===== src/rtl/rvc_asap_pkg.sv =====
// rtl/rvc_asap_pkg.sv - shared types and constants for the rvc_asap core
package rvc_asap_pkg;

  typedef enum logic [1:0] {
    FETCH_BOOT  = 2'd0,
    FETCH_RUN   = 2'd1,
    FETCH_FAULT = 2'd2
  } t_fetch_state;

  // addi x0,x0,0
  localparam logic [31:0] NOP = 32'h0000_0013;

  function automatic logic word_misaligned(input logic [31:0] addr);
    return addr[1:0] != 2'b00;
  endfunction

endpackage


===== src/rtl/rvc_next_pc_5pl.sv =====
// rtl/rvc_next_pc_5pl.sv - next fetch address priority mux with wrap and alignment check
module rvc_next_pc_5pl
  import rvc_asap_pkg::*;
(
  input  t_fetch_state state,
  input  logic [31:0]  pc,
  input  logic         stall,
  input  logic         br_taken,
  input  logic [31:0]  br_target,
  input  logic         fault_clr,
  input  logic [31:0]  resume_pc,
  output logic [31:0]  next_pc,
  output logic         br_misalign,
  output logic         resume_misalign
);

  logic [31:0] pc_plus4;

  // 32-bit add wraps FFFF_FFFC -> 0 on its own
  assign pc_plus4        = pc + 32'd4;
  assign br_misalign     = word_misaligned(br_target);
  assign resume_misalign = word_misaligned(resume_pc);

  always_comb begin
    next_pc = pc;
    case (state)
      FETCH_BOOT: begin
        if (!stall) next_pc = pc_plus4;
      end
      FETCH_RUN: begin
        if (br_taken) begin
          // a bad target is never fetched; the address freezes for the fault
          if (!br_misalign) next_pc = br_target;
        end else if (!stall) begin
          next_pc = pc_plus4;
        end
      end
      FETCH_FAULT: begin
        if (fault_clr && !resume_misalign) next_pc = resume_pc;
      end
      default: next_pc = pc;
    endcase
  end

endmodule


===== src/rtl/rvc_fetch_5pl.sv =====
// rtl/rvc_fetch_5pl.sv - 5-stage rvc_asap instruction fetch; RVC_FETCH_PERF_EN adds perf counters
module rvc_fetch_5pl
  import rvc_asap_pkg::*;
#(
  parameter logic [31:0] RESET_PC  = 32'h0000_0000,
  parameter logic [31:0] NOP_INSTR = NOP
) (
  input  logic        Clock,
  input  logic        Rst,
  input  logic        StallQ101H,
  input  logic        BranchTakenQ102H,
  input  logic [31:0] BranchTargetQ102H,
  input  logic        FaultClr,
  input  logic [31:0] FaultResumePc,
  output logic [31:0] PcQ100H,
  input  logic [31:0] InstructionQ101H,
  output logic [31:0] PcQ101H,
  output logic [31:0] PcPlus4Q101H,
  output logic [31:0] InstrOutQ101H,
  output logic        InstrValidQ101H,
  output logic        MisalignFaultQ101H
`ifdef RVC_FETCH_PERF_EN
  ,
  output logic [31:0] PerfFetchCnt,
  output logic [31:0] PerfStallCnt,
  output logic [31:0] PerfFlushCnt
`endif
);

  t_fetch_state state_q, state_d;
  logic [31:0]  pc100_q, pc100_d;
  logic [31:0]  pc101_q;
  logic         valid_q, valid_d;
  logic         fault_q, fault_d;
  logic         load101;
  logic         br_misalign, resume_misalign;

  rvc_next_pc_5pl u_next_pc (
    .state           (state_q),
    .pc              (pc100_q),
    .stall           (StallQ101H),
    .br_taken        (BranchTakenQ102H),
    .br_target       (BranchTargetQ102H),
    .fault_clr       (FaultClr),
    .resume_pc       (FaultResumePc),
    .next_pc         (pc100_d),
    .br_misalign     (br_misalign),
    .resume_misalign (resume_misalign)
  );

  always_comb begin
    state_d = state_q;
    valid_d = valid_q;
    fault_d = fault_q;
    load101 = 1'b0;
    case (state_q)
      FETCH_BOOT: begin
        // the word at pc100 arrives next cycle, so Q101H is valid from then on
        state_d = FETCH_RUN;
        load101 = 1'b1;
        valid_d = 1'b1;
      end
      FETCH_RUN: begin
        if (BranchTakenQ102H) begin
          load101 = 1'b1;
          valid_d = 1'b0;
          if (br_misalign) begin
            state_d = FETCH_FAULT;
            fault_d = 1'b1;
          end
        end else if (!StallQ101H) begin
          load101 = 1'b1;
          valid_d = 1'b1;
        end
      end
      FETCH_FAULT: begin
        valid_d = 1'b0;
        if (FaultClr && !resume_misalign) begin
          state_d = FETCH_BOOT;
          fault_d = 1'b0;
        end
      end
      default: begin
        state_d = FETCH_BOOT;
        valid_d = 1'b0;
      end
    endcase
  end

  always_ff @(posedge Clock or negedge Rst) begin
    if (!Rst) begin
      state_q <= FETCH_BOOT;
      pc100_q <= RESET_PC;
      pc101_q <= RESET_PC;
      valid_q <= 1'b0;
      fault_q <= 1'b0;
    end else begin
      state_q <= state_d;
      pc100_q <= pc100_d;
      valid_q <= valid_d;
      fault_q <= fault_d;
      if (load101) pc101_q <= pc100_q;
    end
  end

  assign PcQ100H            = pc100_q;
  assign PcQ101H            = pc101_q;
  assign PcPlus4Q101H       = pc101_q + 32'd4;
  // the redirect cycle's own instruction is squashed before the valid register updates
  assign InstrValidQ101H    = valid_q & ~BranchTakenQ102H;
  assign InstrOutQ101H      = InstrValidQ101H ? InstructionQ101H : NOP_INSTR;
  assign MisalignFaultQ101H = fault_q;

`ifdef RVC_FETCH_PERF_EN
  logic fetch_ev, stall_ev, flush_ev;

  assign fetch_ev = InstrValidQ101H & ~StallQ101H;
  assign stall_ev = StallQ101H & (state_q == FETCH_RUN);
  assign flush_ev = BranchTakenQ102H & ~br_misalign & (state_q == FETCH_RUN);

  always_ff @(posedge Clock or negedge Rst) begin
    if (!Rst) begin
      PerfFetchCnt <= 32'd0;
      PerfStallCnt <= 32'd0;
      PerfFlushCnt <= 32'd0;
    end else begin
      if (fetch_ev && (PerfFetchCnt != 32'hFFFF_FFFF)) PerfFetchCnt <= PerfFetchCnt + 32'd1;
      if (stall_ev && (PerfStallCnt != 32'hFFFF_FFFF)) PerfStallCnt <= PerfStallCnt + 32'd1;
      if (flush_ev && (PerfFlushCnt != 32'hFFFF_FFFF)) PerfFlushCnt <= PerfFlushCnt + 32'd1;
    end
  end
`endif

endmodule


===== config.mk =====
export PLATFORM = asap7
export DESIGN_NAME = rvc_fetch_5pl
export DESIGN_NICKNAME = d
export VERILOG_FILES = /design/src/rtl/rvc_asap_pkg.sv /design/src/rtl/rvc_next_pc_5pl.sv /design/src/rtl/rvc_fetch_5pl.sv
export SDC_FILE = /design/constraint.sdc
export NUM_CORES = 1
export LEC_CHECK = 0
export ABC_AREA = 1
export BUFFER_PORTS_ARGS = -buffer_cell BUFx2_ASAP7_75t_R
export CORE_MARGIN = 1.2
export CORE_UTILIZATION = 30
export CORNER = BC
export DETAILED_ROUTE_END_ITERATION = 12
export MAX_ROUTING_LAYER = M5
export PLACE_DENSITY = 0.61
export SYNTH_ARGS = -nofsm -noshare
export SYNTH_HDL_FRONTEND = slang
export SYNTH_SLANG_ARGS = --single-unit

===== constraint.sdc =====
# times in ps, capacitances in fF
create_clock -name Clock -period 250 [get_ports Clock]
set_input_delay 25 -clock Clock [delete_from_list [all_inputs] [get_ports Clock]]
set_output_delay 25 -clock Clock [all_outputs]
set_load 0.5 [all_outputs]

==> results of run 1 <==
registers in the layout, indices dropped and copies added (netlist names):
register	cells
valid_q	1
MisalignFaultQ101H	1
PcQ100H	32
PcQ101H	32
state_q	2
power by group:
part,internal (uW),switching [uW]
clock network,150,161
registers,683,214
logic,1110,1250
path summary, 6_finish.rpt:
kind | end | slack [ps] | cells past startpoint
worst max register to register | PcQ100H[30]$_DFFE_PN0P_ | 9 | 10
max in group asynchronous | PcQ101H[14]$_DFFE_PN0P_ | 181 | 3
worst max-delay path | PcPlus4Q101H[28] | -22 | 8
min in group Clock | PcQ100H[21]$_DFFE_PN0P_ | 2 | 4
worst min register to register | PcQ100H[0]$_DFFE_PN0P_ | 45 | 1
worst min-delay path | PcQ100H[0]$_DFFE_PN0P_ | 1 | 2
logic make-up (layout without fill, tap and decap cells):
| logic type | after synthesis | after routing | synth area share, % |
|---|---|---|---|
| AND/OR/NAND/NOR | 291 | 291 | 33.5 |
| AO/OA/AOI/OAI | 152 | 152 | 21.5 |
| other | 1 | 68 | 0.0533 |
| XOR/XNOR | 23 | 23 | 4.49 |
| buffers and inverters | 130 | 423 | 9.09 |
| flip-flops | 68 | 68 | 31.4 |
metrics by stage:
step / power, uW / setup slack [ps] / util (%)
global route: 3740 / -34.0 / 41.8
CTS: 3590 / -22.5 / 41.5
detailed placement: 3180 / 5.35 / 39.3
global placement: 3170 / 8.45 / 39.3
floorplan: 2570 / 24.1 / -
finish: 3570 / -22.2 / 41.8
timing repair:
item,4_1_cts,5_1_grt
hold buffers,43,1
resized for setup,11,11
pin swaps,5,2
setup endpoints to repair,22,21
hold endpoints to repair,45,1
cloned,0,0
setup buffers,7,4
layer usage:
metal,vias to the layer above,GRT usage (%),wire length [um]
M1,2766,-,-
M2,3747,17.1,881
M3,401,16.6,1200
M4,168,2.13,167
M5,0,3.35,156
M6,0,-,0
M7,-,-,0
worst max-delay path, cell delays in order, from the launching register on:
cell and delay [ps]:
DFFASRHQNx1_ASAP7_75t_R 47, NOR2x1_ASAP7_75t_R 15, NAND3x1_ASAP7_75t_R 25, NOR2x2_ASAP7_75t_R 18, NAND3x1_ASAP7_75t_R 27, NOR2x2_ASAP7_75t_R 22
AND2x2_ASAP7_75t_R 21, NOR2x1_ASAP7_75t_R 7, BUFx2_ASAP7_75t_R 13
cells in the final DEF (no fill, tap or decap), types with 4 or more instances in the layout:
| cell type | instances |
|---|---|
| NOR2x2_ASAP7_75t_R | 8 |
| BUFx4_ASAP7_75t_R | 9 |
| NAND2x2_ASAP7_75t_R | 4 |
| BUFx2_ASAP7_75t_R | 262 |
| OAI21x1_ASAP7_75t_R | 16 |
| NAND2x1_ASAP7_75t_R | 63 |
| AOI22x1_ASAP7_75t_R | 11 |
| XOR2x2_ASAP7_75t_R | 23 |
| INVx3_ASAP7_75t_R | 5 |
| AND2x2_ASAP7_75t_R | 49 |
| NOR2x1_ASAP7_75t_R | 127 |
| NAND3x1_ASAP7_75t_R | 13 |
| AO21x1_ASAP7_75t_R | 54 |
| AOI221x1_ASAP7_75t_R | 13 |
| TIEHIx1_ASAP7_75t_R | 68 |
| DFFASRHQNx1_ASAP7_75t_R | 68 |
| OA21x2_ASAP7_75t_R | 8 |
| AO32x1_ASAP7_75t_R | 11 |
| BUFx6f_ASAP7_75t_R | 7 |
| BUFx3_ASAP7_75t_R | 46 |
| AND3x1_ASAP7_75t_R | 12 |
| NOR3x1_ASAP7_75t_R | 7 |
| INVx1_ASAP7_75t_R | 88 |
| AOI21x1_ASAP7_75t_R | 35 |
final cells by class:
class	count	area, sq um	area share (%)
Inverter	92	4.16	3.73
Sequential cell	68	25.8	23.1
Clock buffer	11	1.39	1.24
Tie cell	68	2.97	2.67
Timing Repair Buffer	315	24.1	21.7
Multi-Input combinational cell	466	49.2	44.1
Clock inverter	5	0.394	0.353
Tap cell	120	3.50	3.14
==> impl_metrics.ini, run 1 <==
[run_status]
outcome = finished with violations
failed_checks = negative setup slack

[yosys]
synthMostInstantiatedCell = NOR2x1_ASAP7_75t_R
syn-instance-count = 665
synth-seq-cells = 68
fraction_of_synthesis_flops_using_an_asynchronous_set_or_reset_pin_pct = 100
synth_warnings = 1
syn-cell-area_sq_um = 82.1
avgSynthCellArea_sq_um = 0.123
synth_area_leaders = DFFASRHQNx1_ASAP7_75t_R (31%), NOR2x1_ASAP7_75t_R (14%), NAND2x1_ASAP7_75t_R (6.8%), AO21x1_ASAP7_75t_R (5.9%), AND2x2_ASAP7_75t_R (5.4%)
synth_largest_type_area_fraction_pct = 31.4
synth.lib_cells_used.distinct = 33
synth-main-ff-cell = DFFASRHQNx1_ASAP7_75t_R
synth.yosys.seq_area_share_pct = 31.4
yosysTopAreaCell = DFFASRHQNx1_ASAP7_75t_R
yosys-top-cells-count = NOR2x1_ASAP7_75t_R (130), INVx1_ASAP7_75t_R (88), DFFASRHQNx1_ASAP7_75t_R (68)

[timing]
report.final.setup_viol = 20
rsz0062_at_grt = true
drv_slew = 0
max_freq_mhz = 3670
timing.setup.tns_ps = -284
final.min_clock_period_ps = 272
fin_worst_setup_slack_ps = -22.2
hold_slack_ps = 1.24
worst-slew-pin-transition_ps = 105
maxSlewHeadroom_pct = 67.2
final.setup_skew_ps = 3.38
timing_hold_violations_final = 0
finalCritPeriodShare_pct = 109

[detailed_routing]
drt-total-wl_um = 2410
via_count = 7082
routedWlPerCell_um = 2.10
drt_iter0_markers = 138
route.detailed.vias_per_inst = 6.19
drt_drc_violations_left = 0
drtAntennaViolNets = 0
drt_pass1_iterations = 4

[clock_network]
clock-sinks = 68
clk_pin_slew_ps = 18
cts_tree = built
clock_path_buffers = 2
cts-root-buf = BUFx4_ASAP7_75t_R
numCtsBuffers = 9
cts_max_level = 3
worstSkewPairLatency_ps = 48

[power_and_ir_drop]
peakVddDrop_mv = 9.95
power-per-cell-area_nw_per_um2 = 32000
power_leakage_uw = 0.0586

[global_routing]
grt_pass1_vias = 6797
grt_first_pass_wirelength_um = 3670
grt_start_max_net_pins = 34
grt.total_usage_pct = 10.5
global_route.overflow_total = 0

[worst_setup_path]
worst-endpoint-arrival_ps = 247
timing.critical_path.from_type = flip-flop
timing.critical_path.from = PcQ101H[2]$_DFFE_PN0P_
crit_fanout = 5
setup_crit_end_kind = output pin
required_ps = 225
r2r-start = state_q[1]$_DFFE_PN0P_
critPathKind = flip-flop to output pin

[layout]
num-fill-cells = 1446
layout.nets = 1121
post_layout_instance_area_sq_um = 111
area_delta_synth_final_pct = 35.8
final_cells = 1145
share_of_post_route_cells_with_drive_strength_above_1_pct = 42.2
antenna_cells = 0

[floorplanning]
floorplan.io_pins = 231
core_area_sq_um = 267
initial_standard_cell_utilization_of_the_core_pct = 30.8
fp.dieW_um = 18.9
full_die_area_sq_um = 359
num_rows = 60
die_height_um = 18.9

[placed_design]
port_buffers = 230
gpl.final_weighted_congestion = 0.611
place_hpwl_um = 1990
placedInstanceArea_sq_um = 105
dp_cells = 1074

[worst_hold_path]
hold_class = input pin to asynchronous set/reset pin

[run]
max-cap-violations = 0
Power figures use the tool's default switching activity.
==> inputs of run 2 (changes only) <==
--- a/config.mk
+++ b/config.mk
@@ -12,7 +12,7 @@
 export CORNER = BC
 export DETAILED_ROUTE_END_ITERATION = 12
 export MAX_ROUTING_LAYER = M5
-export PLACE_DENSITY = 0.61
+export PLACE_DENSITY = 0.63
 export SYNTH_ARGS = -nofsm -noshare
 export SYNTH_HDL_FRONTEND = slang
 export SYNTH_SLANG_ARGS = --single-unit
==> constraint.sdc (replaced) <==
# times in ps, capacitances in fF
create_clock -name Clock -period 220 [get_ports Clock]
set_input_delay 22 -clock Clock [delete_from_list [all_inputs] [get_ports Clock]]
set_output_delay 22 -clock Clock [all_outputs]
set_load 0.5 [all_outputs]
==> run 2 against run 1 <==
The run still ends with negative setup slack unresolved. First-iteration DRC count fell by 30%. Sequential power grew 11%. Total power is 15% higher. Non-clock buffer count is 30 higher. Register-to-register slack lost 4 ps. Setup slack worse by 23 ps. Sequential share of layout area fell by 0.59 points. Global-route usage grew 0.10 points. Critical path type unchanged. Largest power group unchanged.
==> impl_metrics.ini, run 2 (synthesis gave the netlist of run 1 again) <==
[run_status]
outcome = finished with violations
failed_checks = negative setup slack

[timing]
finalCritPeriodShare_pct = 121
report.final.setup_viol = 22
hold_slack_ps = 1.88
worst-slew-pin-transition_ps = 74.2
fin_worst_setup_slack_ps = -45.6
timing.setup.tns_ps = -798
rsz0062_at_grt = true
maxSlewHeadroom_pct = 76.8
final.min_clock_period_ps = 266
max_freq_mhz = 3760
final.setup_skew_ps = 2.98
timing_hold_violations_final = 0
drv_slew = 0

[floorplanning]
fp.dieW_um = 18.9
die_height_um = 18.9
initial_standard_cell_utilization_of_the_core_pct = 30.8
num_rows = 60
core_area_sq_um = 267
full_die_area_sq_um = 359
floorplan.io_pins = 231

[worst_setup_path]
setup_crit_end_kind = output pin
cp_slowest_cell = DFFASRHQNx1_ASAP7_75t_R
crit_fanout = 4
timing.critical_path.from_type = flip-flop
timing.critical_path.slowest_cell_delay_ps = 45
crit_path_cell_trace = NOR2x1, NAND3x1, NOR2x2, NAND2x2, NOR2x2, AND2x4, XOR2x2, BUFx3
required_ps = 198
worst-endpoint-arrival_ps = 244
path_common_cell = NOR2x2_ASAP7_75t_R
critPathKind = flip-flop to output pin

[layout]
register_area_sq_um = 25.8
antenna_cells = 0
final_common_cell = BUFx2_ASAP7_75t_R
layout.nets = 1151
area_delta_synth_final_pct = 39.4
share_of_post_route_cells_with_drive_strength_above_1_pct = 44.3
multi_input_comb_area_sq_um = 49.6
utilization_pct = 42.9
final_cells = 1173
layout.cells.most_common_list = BUFx2_ASAP7_75t_R (268), NOR2x1_ASAP7_75t_R (125), INVx1_ASAP7_75t_R (88)
num-fill-cells = 1428

[power_and_ir_drop]
power_leakage_uw = 0.0609
seqPwrFrac_pct = 24.3
net_switching_power_figure_uw = 1850
power.share.combinational_pct = 67.3
peakVddDrop_mv = 11.2
cell_internal_pwr_uw = 2260
power-per-cell-area_nw_per_um2 = 36000
power.share.clock_pct = 8.3
switching_fraction_pct = 45.0
design_power_total_uw = 4110

[global_routing]
grt_first_pass_wirelength_um = 3680
grt_pass1_vias = 6808
grt.total_usage_pct = 10.6
grt_start_max_net_pins = 34
global_route.overflow_total = 0

[detailed_routing]
detailroute.wirelength.m4_um = 179
dr_wl_m3_um = 1230
drtAntennaViolNets = 0
drt_pass1_iterations = 4
wl_m2_um = 894
drt_drc_violations_left = 0
routed.top_layer = M5
drt-total-wl_um = 2480
via_count = 7301
routedWlPerCell_um = 2.11
drt_iter0_markers = 96
route.detailed.vias_per_inst = 6.22

[clock_network]
clock-sinks = 68
cts_tree = built
cts_max_level = 3
clock_path_buffers = 2
clk_pin_slew_ps = 17
numCtsBuffers = 9
worstSkewPairLatency_ps = 47
cts-root-buf = BUFx4_ASAP7_75t_R

[run]
max-cap-violations = 0

[placed_design]
gpl.final_weighted_congestion = 0.607
port_buffers = 230
place_hpwl_um = 2030
dp_cells = 1091

[worst_hold_path]
hold_class = input pin to flip-flop
-- run 2: changes by cell type in the layout (fill, tap and decap cells not counted), moves of 2 or more --
cell,previous run,this run
BUFx2_ASAP7_75t_R,262,268
INVx3_ASAP7_75t_R,5,3
INVx4_ASAP7_75t_R,2,0
NOR2x1_ASAP7_75t_R,127,125
BUFx3_ASAP7_75t_R,46,70
NOR2x2_ASAP7_75t_R,8,10
BUFx8_ASAP7_75t_R,0,2
-- run 2: per-stage QoR --
stage | cell area, sq um | setup WS (ps)
2_1_floorplan | 85.1 | 5.70
3_3_place_gp | 106 | -3.28
3_5_place_dp | 106 | -6.27
4_1_cts | 113 | -50.6
5_1_grt | 114 | -58.6
6_report | 114 | -45.6
-- run 2: per-layer routing --
| metal | track usage, % | vias up |
|---|---|---|
| M5 | 3.90 | 0 |
| M3 | 16.6 | 430 |
| M7 | - | - |
| M2 | 16.9 | 3867 |
| M1 | - | 2822 |
| M4 | 2.29 | 182 |
| M6 | - | 0 |
-- run 2: worst paths after layout --
check	to	slack (ps)	from	cells past startpoint
min	PcQ100H[17]$_DFFE_PN0P_	2	BranchTargetQ102H[17]	4
max	PcPlus4Q101H[31]	-46	PcQ101H[4]$_DFFE_PN0P_	8
min reg2reg	PcQ100H[1]$_DFFE_PN0P_	47	PcQ100H[1]$_DFFE_PN0P_	1
max in group asynchronous	PcQ101H[20]$_DFFE_PN0P_	188	Rst	3
max reg2reg	PcQ100H[14]$_DFFE_PN0P_	6	state_q[1]$_DFFE_PN0P_	7
min in group asynchronous	PcQ100H[0]$_DFFE_PN0P_	2	Rst	3
-- run 2: final cells by class --
| cell class | instances | share of cell area [%] |
|---|---|---|
| multi-input combinational | 466 | 43.4 |
| tap | 120 | 3.06 |
| tie | 68 | 2.60 |
| clock inverter | 1 | 0.0637 |
| clock buffer | 13 | 1.38 |
| timing repair buffer | 345 | 23.4 |
| inverter | 92 | 3.65 |
| sequential | 68 | 22.5 |
-- run 2: power groups by stage --
| stage | Sequential (uW) | Clock [uW] | Combinational (uW) |
|---|---|---|---|
| 2_1_floorplan | 988 | 0 | 1930 |
| 3_5_place_dp | 1010 | 0 | 2660 |
| 4_1_cts | 1000 | 344 | 2730 |
| 3_3_place_gp | 1010 | 0 | 2640 |
| 6_report | 1000 | 342 | 2770 |
| 5_1_grt | 1020 | 359 | 2900 |
-- run 2: what timing repair did --
action / CTS / global route
setup endpoints to repair: 26 / 39
setup buffers: 6 / 9
cloned: 0 / 0
pin swaps: 4 / 11
hold buffers: 54 / 1
endpoints found under the hold margin: 44 / 1
gates resized for setup: 19 / 12
-- run 2: worst max-delay path: cells and delay by family, from the launching register on --
kind / cells / cell delay (ps)
buf+inv: 1 / 11
xor+xnor: 1 / 23
simple gates: 6 / 113
flops: 1 / 45
==> inputs of run 3 (changes only) <==
--- a/config.mk
+++ b/config.mk
@@ -5,14 +5,14 @@
 export SDC_FILE = /design/constraint.sdc
 export NUM_CORES = 1
 export LEC_CHECK = 0
-export ABC_AREA = 1
-export BUFFER_PORTS_ARGS = -buffer_cell BUFx2_ASAP7_75t_R
+export BUFFER_PORTS_ARGS = -buffer_cell BUFx4_ASAP7_75t_R
 export CORE_MARGIN = 1.2
 export CORE_UTILIZATION = 30
 export CORNER = BC
 export DETAILED_ROUTE_END_ITERATION = 12
 export MAX_ROUTING_LAYER = M5
-export PLACE_DENSITY = 0.63
+export PLACE_DENSITY = 0.64
+export RECOVER_POWER = 50
 export SYNTH_ARGS = -nofsm -noshare
 export SYNTH_HDL_FRONTEND = slang
 export SYNTH_SLANG_ARGS = --single-unit
==> run 3 against run 2 <==
The flow still finishes with violations (negative setup slack). Synthesized cell count shrank 18%. Setup slack got worse by 24 ps. Via count is 6.4% lower. Total power increased by 3.6%. Critical path depth decreased by 1. Synthesized area down 13%. First-iteration DRC count grew 85%. Final cell count decreased by 13%. Clock skew rose by 0.12 ps. Critical path type unchanged.
==> impl_metrics.ini, run 3 <==
[layout]
register_area_sq_um = 25.8
share_of_post_route_cells_with_drive_strength_above_1_pct = 53.5
area_delta_synth_final_pct = 53.4
post_layout_instance_area_sq_um = 110
multi_input_comb_area_sq_um = 39.9
final_common_cell = BUFx4_ASAP7_75t_R
antenna_cells = 0
utilization_pct = 47.3
layout.nets = 1008
layout.cells.most_common_list = BUFx4_ASAP7_75t_R (215), INVx1_ASAP7_75t_R (73), BUFx3_ASAP7_75t_R (72)
num-fill-cells = 1233

[yosys]
yosys-top-cells-count = INVx1_ASAP7_75t_R (73), DFFASRHQNx1_ASAP7_75t_R (68), AO21x1_ASAP7_75t_R (54)
synth.lib_cells_used.distinct = 37
synth.yosys.seq_area_share_pct = 36.0
synth_area_leaders = DFFASRHQNx1_ASAP7_75t_R (36%), AO21x1_ASAP7_75t_R (6.6%), OA21x2_ASAP7_75t_R (6.4%), AND2x2_ASAP7_75t_R (5.5%), XNOR2x2_ASAP7_75t_R (4.5%)
synthMostInstantiatedCell = INVx1_ASAP7_75t_R
synth_warnings = 1
syn-cell-area_sq_um = 71.7
yosysTopAreaCell = DFFASRHQNx1_ASAP7_75t_R
synth-seq-cells = 68
synth_largest_type_area_fraction_pct = 36.0
synth-main-ff-cell = DFFASRHQNx1_ASAP7_75t_R
syn-instance-count = 548
avgSynthCellArea_sq_um = 0.131
fraction_of_synthesis_flops_using_an_asynchronous_set_or_reset_pin_pct = 100

[run_status]
failed_checks = negative setup slack
outcome = finished with violations

[detailed_routing]
drt-total-wl_um = 2280
drtAntennaViolNets = 0
routedWlPerCell_um = 2.22
drt_drc_violations_left = 0
drt_pass1_iterations = 4
route.detailed.vias_per_inst = 6.68
drt_iter0_markers = 178
via_count = 6836

[run]
max-cap-violations = 0

[power_and_ir_drop]
power-per-cell-area_nw_per_um2 = 38800
design_power_total_uw = 4260
power_leakage_uw = 0.0670
peakVddDrop_mv = 11.1

[timing]
report.final.setup_viol = 29
max_freq_mhz = 3460
maxSlewHeadroom_pct = 26.3
timing_hold_violations_final = 0
final.setup_skew_ps = 3.10
worst-slew-pin-transition_ps = 236
fin_worst_setup_slack_ps = -69.1
hold_slack_ps = 3.26
final.min_clock_period_ps = 289
drv_slew = 0
finalCritPeriodShare_pct = 131
rsz0062_at_grt = true

[global_routing]
grt_first_pass_wirelength_um = 3470
grt.total_usage_pct = 11.1
grt_start_max_net_pins = 69
grt_pass1_vias = 6566
global_route.overflow_total = 0

[clock_network]
cts_max_level = 3
clk_pin_slew_ps = 17
cts-root-buf = BUFx4_ASAP7_75t_R
clock-sinks = 68
numCtsBuffers = 9
clock_path_buffers = 2
worstSkewPairLatency_ps = 47
cts_tree = built

[worst_setup_path]
timing.critical_path.from_type = flip-flop
crit_path_cell_trace = OR5x1, OR5x1, OR3x2, BUFx3, NOR2x2, XNOR2x2, BUFx4
setup_crit_end_kind = output pin
timing.critical_path.slowest_cell_delay_ps = 44
timing.reg2reg.setup_slack_ps = -3
critical_path_buf_inv_count = 2
required_ps = 198
worst-endpoint-arrival_ps = 267
crit_fanout = 7
cp_slowest_cell = DFFASRHQNx1_ASAP7_75t_R
path_common_cell = OR5x1_ASAP7_75t_R
critPathKind = flip-flop to output pin
timing.critical_path.max_delay_family = simple AND/OR/NAND/NOR gates

[placed_design]
preCtsSetupSlack_ps = -38.7
place_hpwl_um = 1860
gpl.final_weighted_congestion = 0.614
port_buffers = 230
placedInstanceArea_sq_um = 105

[floorplanning]
core_area_sq_um = 233
fp.dieW_um = 17.9
die_height_um = 17.9
floorplan.io_pins = 231
num_rows = 56
full_die_area_sq_um = 319
initial_standard_cell_utilization_of_the_core_pct = 30.8

[worst_hold_path]
hold_class = input pin to flip-flop
==> run 3: changes by cell type in the layout (fill, tap and decap cells not counted), sizes merged, moves of 12 or more <==
| cell | change |
|---|---|
| AOI21 | -28 |
| AOI221 | -12 |
| BUF | -24 |
| INV | -17 |
| NAND2 | -61 |
| NAND3 | -13 |
| NOR2 | -122 |
| OA21 | +37 |
| OR2 | +15 |
| OR3 | +30 |
| OR4 | +18 |
| XNOR2 | +23 |
| XOR2 | -22 |
==> run 3: kinds of logic after synthesis <==
kind of cell / after synthesis / share of synthesized area (%)
compound gates: 182 / 28.7
xor+xnor: 24 / 5.43
buf+inv: 113 / 8.75
flops: 68 / 36.0
other cells: 1 / 0.0610
simple gates: 160 / 21.1
==> run 3: area by class of cell <==
cell class	count	area share [%]
clock inverters	3	0.212
flip-flops and latches	68	23.4
tie cells	68	2.70
clock buffers	13	1.34
inverters	73	2.90
multi-input cells	366	36.3
repair buffers	321	30.1
well taps	112	2.97
==> run 3: tightest hold or removal path: cells and delay by family <==
family / cells / cell delay [ps]
AO/OA/AOI/OAI: 2 / 20
buffers and inverters: 1 / 19
==> run 3: worst paths after layout <==
check,from,endpoint,cells after the start
max,PcQ101H[10]$_DFFE_PN0P_,PcPlus4Q101H[28],7
min,BranchTakenQ102H,valid_q$_DFFE_PN0P_,3
max reg2reg,state_q[1]$_DFFE_PN0P_,PcQ100H[25]$_DFFE_PN0P_,5
min reg2reg,PcQ100H[30]$_DFFE_PN0P_,PcQ100H[30]$_DFFE_PN0P_,1
max in group asynchronous,Rst,PcQ100H[12]$_DFFE_PN0P_,2
min in group asynchronous,Rst,PcQ101H[4]$_DFFE_PN0P_,2
==> run 3: power by group <==
part           internal (uW)  total (uW)  switching [uW]
Combinational           1750        2950            1190
Sequential               807         978             171
Clock                    167         337             170
Total                   2730        4260            1530
==> run 3: metrics by stage <==
stage	instances	setup TNS [ps]
final	1024	-1267
after global routing	1024	-1580
after global placement	988	-337
after CTS	1016	-1305
after floorplan	615	-124
after detailed placement	988	-383
==> run 3: what timing repair did <==
action / in CTS / in global routing
resized for setup: 51 / 10
hold buffers: 1 / 0
setup buffers: 11 / 10
pin swaps: 32 / 21
hold endpoints to repair: 5 / 0
endpoints found under the setup margin: 36 / 41
==> run 3: per-layer routing <==
layer	vias to the layer above	GRT usage (%)	routed length, um
M1	2594	-	-
M2	3668	19.5	894
M3	467	15.7	1010
M4	107	3.68	258
M5	0	3.11	113
M6	0	-	0
M7	-	-	0
